<file path="src/rtl/select_zero_if.sv">
// Request/result bus for the k-th zero locator.
// Master drives the request, slave returns the registered result.
interface select_zero_if #(
    parameter int W = 32
) ();
    localparam int LW = $clog2(W);

    logic          pass;
    logic          ready;
    logic [W-1:0]  x;
    logic [LW-1:0] k;
    logic          valid_r;
    logic          found_r;
    logic [LW-1:0] pos_r;
    logic [LW:0]   zeros_r;

    modport master (
        output pass,
        output x,
        output k,
        input  ready,
        input  valid_r,
        input  found_r,
        input  pos_r,
        input  zeros_r
    );

    modport slave (
        input  pass,
        input  x,
        input  k,
        output ready,
        output valid_r,
        output found_r,
        output pos_r,
        output zeros_r
    );
endinterface

</file>
<file path="src/rtl/select_zero.sv">
// Locates the k-th zero bit (LSB-first) of a W-bit word, one nibble per cycle.
// Optional macro SELECT_ZERO_EARLY_EXIT_EN: finish on the nibble holding the hit.
module select_zero #(
    parameter int W = 32
) (
    input  logic        clk,
    input  logic        rst,
    select_zero_if.slave bus
);
    localparam int LW = $clog2(W);
    localparam int NW = LW - 2;
    localparam int N  = W / 4;

`ifdef SELECT_ZERO_EARLY_EXIT_EN
    localparam bit EARLY = 1'b1;
`else
    localparam bit EARLY = 1'b0;
`endif

    typedef enum logic [1:0] {
        IDLE,
        SCAN,
        DONE
    } state_t;

    state_t        state;
    logic [W-1:0]  x_r;
    logic [LW-1:0] k_r;
    logic [LW:0]   acc;
    logic [NW-1:0] nib_idx;
    logic          found_q;
    logic [LW-1:0] pos_q;

    logic          valid_o;
    logic          found_o;
    logic [LW-1:0] pos_o;
    logic [LW:0]   zeros_o;

    logic [3:0]    d;
    logic [2:0]    z;
    logic [2:0]    cnt;
    logic [LW:0]   acc_nx;
    logic          hit;
    logic [1:0]    rank;
    logic [1:0]    bit_sel;
    logic [LW-1:0] hit_pos;
    logic          last;

    assign bus.ready   = (state == IDLE);
    assign bus.valid_r = valid_o;
    assign bus.found_r = found_o;
    assign bus.pos_r   = pos_o;
    assign bus.zeros_r = zeros_o;

    // Current nibble: zero count, hit test and in-nibble position of the target zero
    always_comb begin
        d = x_r[{nib_idx, 2'b00} +: 4];
        z = '0;
        for (int b = 0; b < 4; b++) begin
            z = z + {2'b00, ~d[b]};
        end
        acc_nx = acc + {{(LW-2){1'b0}}, z};
        hit    = !found_q && (acc_nx > {1'b0, k_r});
        // target is below 4 inside the nibble, so low two bits suffice
        rank    = k_r[1:0] - acc[1:0];
        cnt     = '0;
        bit_sel = '0;
        for (int b = 0; b < 4; b++) begin
            if (!d[b]) begin
                if (cnt == {1'b0, rank}) begin
                    bit_sel = 2'(b);
                end
                cnt = cnt + 3'd1;
            end
        end
        hit_pos = {nib_idx, bit_sel};
        last    = (nib_idx == NW'(N - 1));
    end

    // Control FSM with registered result outputs
    always_ff @(posedge clk or posedge rst) begin
        if (rst) begin
            state   <= IDLE;
            x_r     <= '0;
            k_r     <= '0;
            acc     <= '0;
            nib_idx <= '0;
            found_q <= 1'b0;
            pos_q   <= '0;
            valid_o <= 1'b0;
            found_o <= 1'b0;
            pos_o   <= '0;
            zeros_o <= '0;
        end else begin
            unique case (state)
                IDLE: begin
                    valid_o <= 1'b0;
                    if (bus.pass) begin
                        x_r     <= bus.x;
                        k_r     <= bus.k;
                        acc     <= '0;
                        nib_idx <= '0;
                        found_q <= 1'b0;
                        pos_q   <= '0;
                        state   <= SCAN;
                    end
                end
                SCAN: begin
                    acc     <= acc_nx;
                    nib_idx <= nib_idx + 1'b1;
                    if (hit) begin
                        found_q <= 1'b1;
                        pos_q   <= hit_pos;
                    end
                    if (last || (EARLY && hit)) begin
                        state   <= DONE;
                        valid_o <= 1'b1;
                        found_o <= found_q | hit;
                        pos_o   <= hit ? hit_pos : pos_q;
                        zeros_o <= acc_nx;
                    end
                end
                DONE: begin
                    valid_o <= 1'b0;
                    state   <= IDLE;
                end
                default: begin
                    valid_o <= 1'b0;
                    state   <= IDLE;
                end
            endcase
        end
    end
endmodule

</file>
<file path="src/flat_wrapper.sv">
// flat-port wrapper written by rule: the top's interface ports become plain ports
module select_zero_flat 
#(
    parameter int W = 32
)
  (clk, rst, bus_pass, bus_x, bus_k, bus_ready, bus_valid_r, bus_found_r, bus_pos_r, bus_zeros_r);
  select_zero_if #(.W(W)) bus_i ();
  input  logic clk;
  input  logic rst;
  input wire logic [$bits(bus_i.pass)-1:0] bus_pass;
  input wire logic [$bits(bus_i.x)-1:0] bus_x;
  input wire logic [$bits(bus_i.k)-1:0] bus_k;
  output wire logic [$bits(bus_i.ready)-1:0] bus_ready;
  output wire logic [$bits(bus_i.valid_r)-1:0] bus_valid_r;
  output wire logic [$bits(bus_i.found_r)-1:0] bus_found_r;
  output wire logic [$bits(bus_i.pos_r)-1:0] bus_pos_r;
  output wire logic [$bits(bus_i.zeros_r)-1:0] bus_zeros_r;
  assign bus_i.pass = bus_pass;
  assign bus_i.x = bus_x;
  assign bus_i.k = bus_k;
  assign bus_ready = bus_i.ready;
  assign bus_valid_r = bus_i.valid_r;
  assign bus_found_r = bus_i.found_r;
  assign bus_pos_r = bus_i.pos_r;
  assign bus_zeros_r = bus_i.zeros_r;
  select_zero #(.W(W)) u_core (.clk(clk), .rst(rst), .bus(bus_i));
endmodule
</file>
<file path="config.mk">
export PLATFORM = asap7
export DESIGN_NAME = select_zero_flat
export DESIGN_NICKNAME = d
export VERILOG_FILES = /design/src/rtl/select_zero_if.sv /design/src/rtl/select_zero.sv /design/src/flat_wrapper.sv
export SDC_FILE = /design/constraint.sdc
export NUM_CORES = 1
export LEC_CHECK = 0
export BUFFER_PORTS_ARGS = -buffer_cell BUFx2_ASAP7_75t_R
export CAP_MARGIN = 0
export CORE_MARGIN = 1
export CORE_UTILIZATION = 40
export CORNER = TC
export CTS_CLUSTER_SIZE = 40
export DETAILED_ROUTE_END_ITERATION = 16
export GPL_ROUTABILITY_DRIVEN = 0
export HOLD_SLACK_MARGIN = 12.0
export PLACE_DENSITY_LB_ADDON = 0.05
export SYNTH_ARGS = -nofsm -noshare
export SYNTH_HDL_FRONTEND = slang
export SYNTH_SLANG_ARGS = --single-unit
</file>
<file path="constraint.sdc">
# times in ps, capacitances in fF
create_clock -name clk -period 695 [get_ports clk]
set_input_delay 34.75 -clock clk [delete_from_list [all_inputs] [get_ports clk]]
set_output_delay 34.75 -clock clk [all_outputs]
set_load 5 [all_outputs]
</file>
==> results.yml, run 1 <==
status:
  status: "finished with violations"
  failed_checks: "negative setup slack"
timing:
  maxSlewViolCount: 0
  worst_slew_margin_rel: 0.348
  fmax_mhz: 1370
  setup_violations: 12
  hold_viol: 0
  grt_setup_unrepaired: "true"
  period_minus_slack_ps: 729
  fin_crit_sh: 1.05
  final.setup.worst_slack_ps: -34.2
  worst_pin_slew_ps: 209
  finalClockSkew_ps: 3.59
hold_path:
  hold-path-endpoint: "u_core.x_r[14]"
  worst_hold_path.num_cells: 4
  hold_class: "in2reg"
  hold_path.startpoint: "bus_x[14]"
logic_synthesis:
  share_of_synthesized_flip_flops_with_an_asynchronous_set_or_reset: 1.00
  ys_ff_latch: 67
  synthesized_area_divided_by_synthesized_cell_count_um2: 0.139
  synth.top_cells.by_count: "67 x DFFASRHQNx1_ASAP7_75t_R, 54 x INVx1_ASAP7_75t_R, 48 x OA21x2_ASAP7_75t_R"
  synth.cell_area_um2: 61.3
  post_synth_main_area_contributors: "DFFASRHQNx1_ASAP7_75t_R 41%, OA21x2_ASAP7_75t_R 8.0%, NAND2x1_ASAP7_75t_R 6.6%"
  ys_types: 39
  synthDominantCellAreaShare: 0.414
  seq_area_frac_synth: 0.414
  dominantRegCellSynth: "DFFASRHQNx1_ASAP7_75t_R"
  netlist.top_cell.by_area: "DFFASRHQNx1_ASAP7_75t_R"
  yosysWarnings: 1
  post_synth_inst_count: 441
  synth_most_common_cell: "DFFASRHQNx1_ASAP7_75t_R"
clock_tree:
  clock_sinks: 67
  clockBufferDepth: 2
  worst_skew_pair.late_latency_ps: 63
  tritoncts.num_buffers: 9
  clk_root_buffer_cell: "BUFx4_ASAP7_75t_R"
  cts_tree: "done"
  cts_htree_levels: 3
  path_clk_slew_ps: 22
grt:
  via_count_of_the_first_global_routing_pass: 4517
  grt-ovfl-total: 0
  grt_pass1_wl_um: 2200
  grt_start_max_net_pins: 68
  grt.total_usage: 0.0819
place:
  detailedPlacementHpwl_um: 934
  place_area_um2: 71.6
  buffer_ports.inserted: 53
final_layout:
  multiInputGateArea_um2: 31.4
  drive_gt1_frac: 0.480
  syn_to_final_growth_pct: 30.3
  finalNetCount: 704
  seq_area_um2: 25.4
  finalInstanceArea_um2: 79.9
  layout.filler_cells: 827
  num_antenna_cells: 0
route:
  m2_length_um: 548
  antenna_violating_nets_post_route: 0
  wirelength_routed_um: 1330
  first_iter_violations: 114
  num_vias: 4786
  routed-wl-m3_um: 657
  vias_per_cell: 6.33
  routedWlPerCell_um: 1.76
  drc: 0
  m4_wirelength_um: 80
  dr.pass1.iters: 3
worst_setup_path:
  crit-reg2reg-capture: "u_core.found_q"
  worst-endpoint-required_ps: 752
  timing.reg2reg.worst_path_depth: 25
  timing_worst_setup_path_type: "reg2reg"
  reg2reg_setup_slack_ps: -34
  timing.critical_path.to_type: "flip-flop"
  critical_path.max_fanout: 8
  start_kind: "flip-flop"
  regToRegStartpoint: "u_core.nib_idx[0]"
  worst_ep_arrival_time_ps: 786
floorplanning:
  area_of_the_die_um2: 207
  design.core.area_um2: 150
  die_height_um: 14.4
  die_x_um: 14.4
  floorplan.initialDensity: 0.410
  num_io_pins: 54
  count_of_standard_cell_rows: 45
run:
  maxCapViolCount: 0
repair_timing:
action	4_1_cts	5_1_grt
hold endpoints to repair	37	0
gates cloned	2	0
setup endpoints to repair	12	12
resized for setup	4	1
pin swaps	8	8
setup buffers	5	6
hold buffers	74	0
cell usage in the layout, fill, tap and decap left out, drive strengths merged, types with 3 or more instances in the layout:
cell type  count
BUF          184
DFFASRHQN     67
TIEHI         67
INV           56
OA21          48
NAND2         46
AO21          36
AND2          23
OA211         22
OR3           20
AND3          16
NOR2          11
XNOR2         10
AO32           7
OR2            7
AOI22          5
OR4            5
AO211          5
AOI21          4
AOI211         4
OAI22          3
AO221          3
MAJ            3
through the flow:
stage | hold slack [ps] | setup WS, ps | util | instances | setup TNS [ps]
after global placement | 57.1 | -23.8 | 0.479 | 654 | -221
after CTS | 23.8 | -33.7 | 0.530 | 750 | -328
after floorplan | 45.4 | -13.8 | - | 507 | -91.2
after detailed placement | 58.2 | -33.1 | 0.479 | 654 | -329
final | 26.3 | -34.2 | 0.534 | 756 | -354
after global routing | 21.2 | -66.2 | 0.534 | 756 | -706
cell families (layout without fill, tap and decap cells):
logic type,after synthesis,in the layout,share of synthesized area
compound gates,146,146,0.277
simple gates,129,129,0.188
buf+inv,81,240,0.0761
flops,67,67,0.414
xor+xnor,12,12,0.0316
fa+ha+maj,5,5,0.0131
other cells,1,67,0.000713
sequential cells by signal, summed over array words and instances, names as in the netlist:
signal,flops
u_core.acc,6
u_core.bus.found_r,1
u_core.state,2
u_core.bus.zeros_r,6
u_core.k_r,5
u_core.bus.valid_r,1
u_core.nib_idx,3
u_core.found_q,1
u_core.x_r,32
u_core.bus.pos_r,5
u_core.pos_q,5
worst max-delay path, stage by stage (launching register included):
cell                     delay [ps]
DFFASRHQNx1_ASAP7_75t_R          78
BUFx3_ASAP7_75t_R                34
NAND2x1_ASAP7_75t_R              10
OA211x2_ASAP7_75t_R              35
OR3x1_ASAP7_75t_R                36
AND2x4_ASAP7_75t_R               25
INVx5_ASAP7_75t_R                 8
FAx1_ASAP7_75t_R                 40
BUFx3_ASAP7_75t_R                27
INVx3_ASAP7_75t_R                 8
AND3x4_ASAP7_75t_R               25
OR2x2_ASAP7_75t_R                26
NOR2x1_ASAP7_75t_R               16
FAx1_ASAP7_75t_R                 41
INVx1_ASAP7_75t_R                19
OAI21x1_ASAP7_75t_R              23
OR3x1_ASAP7_75t_R                23
AOI211x1_ASAP7_75t_R             18
OR3x1_ASAP7_75t_R                35
AO21x1_ASAP7_75t_R               27
AOI22x1_ASAP7_75t_R              18
BUFx3_ASAP7_75t_R                20
AOI211x1_ASAP7_75t_R             17
MAJx2_ASAP7_75t_R                41
OR3x1_ASAP7_75t_R                34
OA211x2_ASAP7_75t_R              36
layout make-up:
| type | instances | share of cell area |
|---|---|---|
| tap | 90 | 0.0329 |
| sequential | 67 | 0.318 |
| tie | 67 | 0.0367 |
| timing repair buffer | 170 | 0.166 |
| inverter | 55 | 0.0327 |
| multi-input combinational | 292 | 0.394 |
| clock inverter | 1 | 0.000913 |
| clock buffer | 14 | 0.0193 |
per-layer routing:
metal / vias up / share of wire / global-route usage
M1: 1879 / - / -
M4: 36 / 0.060 / 0.0188
M7: - / 0 / 0
M3: 186 / 0.49 / 0.164
M5: 0 / 0.032 / 0.0296
M2: 2685 / 0.41 / 0.188
M6: 0 / 0 / 0
how the worst max path moves through the flow:
stage	endpoint	slack (ps)	cells past startpoint	start
floorplan	u_core.pos_q[2]	-14	25	u_core.nib_idx[0]
global placement	u_core.found_q	-24	25	u_core.nib_idx[0]
detailed placement	u_core.found_q	-33	25	u_core.nib_idx[0]
CTS	u_core.found_q	-34	25	u_core.nib_idx[0]
global route	u_core.found_q	-66	25	u_core.nib_idx[0]
finish	u_core.found_q	-34	25	u_core.nib_idx[0]
Power of run 1 is left out: the tool's default activity adds up to more than one toggle a clock period on the data nets, which glitch-free logic cannot reach.
==> inputs of run 2 (changes only) <==
CORE_UTILIZATION = 45   (was 40)
==> run 2 against run 1 <==
Against the previous run: the run still ends with negative setup slack unresolved; die area fell by 9.6%; worst setup slack improved by 5.5 ps; flip-flop and latch count did not move; hold slack got worse by 0.94 ps; non-clock buffer count is 1 higher; via count down 0.25%; critical path depth grew 1; wire length fell by 2.2%; count of clock-buffer cells in the layout shrank 3; highest routed layer unchanged.
==> results.yml, run 2 (synthesized netlist as in run 1, its figures left out) <==
status:
  status: "finished with violations"
  failed_checks: "negative setup slack"
floorplanning:
  die_height_um: 13.7
  die_x_um: 13.7
  floorplan.initialDensity: 0.466
  num_io_pins: 54
  area_of_the_die_um2: 187
  count_of_standard_cell_rows: 42
  design.core.area_um2: 132
worst_setup_path:
  worst-endpoint-required_ps: 741
  timing_worst_setup_path_type: "reg2reg"
  timing.critical_path.to_type: "flip-flop"
  timing.critical_path.slowest_stage_cell: "DFFASRHQNx1_ASAP7_75t_R"
  critical-path-max-stage-delay_ps: 72
  worst_ep_arrival_time_ps: 770
  critical_path.max_fanout: 6
  start_kind: "flip-flop"
  path_common_cell: "BUFx3_ASAP7_75t_R"
clock_tree:
  cts_htree_levels: 3
  tritoncts.num_buffers: 9
  clk_root_buffer_cell: "BUFx4_ASAP7_75t_R"
  cts_tree: "done"
  worst_skew_pair.late_latency_ps: 63
  clock_sinks: 67
  path_clk_slew_ps: 22
  clockBufferDepth: 2
final_layout:
  mostFrequentLayoutCells: "128 x BUFx2_ASAP7_75t_R, 67 x DFFASRHQNx1_ASAP7_75t_R, 67 x TIEHIx1_ASAP7_75t_R, 48 x INVx1_ASAP7_75t_R, 48 x OA21x2_ASAP7_75t_R"
  num_antenna_cells: 0
  most_frequent_standard_cell_in_the_layout_excluding_fill_and_tap_cells: "BUFx2_ASAP7_75t_R"
  finalNetCount: 705
  seq_area_um2: 25.4
  syn_to_final_growth_pct: 29.8
  multiInputGateArea_um2: 31.4
  largest_reg_flops: 32
  layout.filler_cells: 740
  drive_gt1_frac: 0.480
  max_flop_register: "u_core.x_r"
  finalInstanceArea_um2: 79.6
timing:
  fin_tns_setup_ps: -274
  grt_setup_unrepaired: "true"
  hold_viol: 0
  worst_slew_margin_rel: 0.346
  setup_violations: 12
  finalClockSkew_ps: 4.61
  period_minus_slack_ps: 724
  worst_pin_slew_ps: 209
  fin_crit_sh: 1.04
  maxSlewViolCount: 0
  fmax_mhz: 1380
  final.setup.worst_slack_ps: -28.7
grt:
  gr-usage-m3: 0.194
  grt.total_usage: 0.0931
  groute.layer.m2.usage: 0.207
  grt.busiest_layer: "M2"
  grt_pass1_wl_um: 2190
  via_count_of_the_first_global_routing_pass: 4633
  use_m4: 0.0215
  grt_start_max_net_pins: 68
  grt-ovfl-total: 0
place:
  buffer_ports.inserted: 53
  detailedPlacementHpwl_um: 945
  place_area_um2: 71.9
route:
  first_iter_violations: 74
  drc: 0
  num_vias: 4774
  wirelength_routed_um: 1300
  routedWlPerCell_um: 1.74
  antenna_violating_nets_post_route: 0
  vias_per_cell: 6.37
  dr.pass1.iters: 3
run:
  maxCapViolCount: 0
hold_path:
  hold_class: "in2reg"
-- run 2: repair_timing --
action	4_1_cts	5_1_grt
cloned	1	0
resized for setup	2	0
hold buffers	74	0
hold endpoints to repair	37	0
pin swaps	11	14
setup buffers	5	3
endpoints found under the setup margin	12	12
-- run 2: worst max-delay path: cells and delay by family (launching register included) --
kind | cells | cell delay, ps
compound gates | 8 | 196
fa+ha+maj | 3 | 106
simple gates | 8 | 199
buf+inv | 7 | 130
flops | 1 | 72
-- run 2: final timing paths --
| path | depth (start not counted) | slack (ps) | from | to |
|---|---|---|---|---|
| worst max-delay path | 26 | -29 | u_core.nib_idx[0] | u_core.bus.pos_r[1] |
| worst min-delay path | 4 | 25 | bus_x[26] | u_core.x_r[26] |
| worst max register to register | 26 | -29 | u_core.nib_idx[0] | u_core.bus.pos_r[1] |
| worst min register to register | 1 | 56 | u_core.bus.pos_r[2] | u_core.bus.pos_r[2] |
| max in group asynchronous | 3 | 617 | rst | u_core.acc[0] |
| min in group asynchronous | 3 | 26 | rst | u_core.x_r[22] |
-- run 2: per-stage QoR --
stage | cells | hold slack (ps) | setup slack (ps) | utilization
after CTS | 746 | 23.1 | -27.5 | 0.603
after global routing | 749 | 21.4 | -53.4 | 0.605
final | 749 | 25.4 | -28.7 | 0.605
after detailed placement | 653 | 57.3 | -35.2 | 0.546
after floorplan | 507 | 45.4 | -13.8 | -
after global placement | 653 | 57.0 | -28.6 | 0.546
-- run 2: layer usage --
metal,wire [µm],vias up
M7,0,-
M6,0,0
M5,44,0
M4,96,40
M3,657,237
M2,503,2617
M1,-,1880
-- run 2: layout make-up --
type	instances	share of cell area
clock buffers	11	0.0163
clock inverters	2	0.00183
inverters	55	0.0328
multi-input cells	292	0.395
flip-flops and latches	67	0.319
well taps	84	0.0308
tie cells	67	0.0368
repair buffers	171	0.167
Power of run 2 is left out for the same reason.
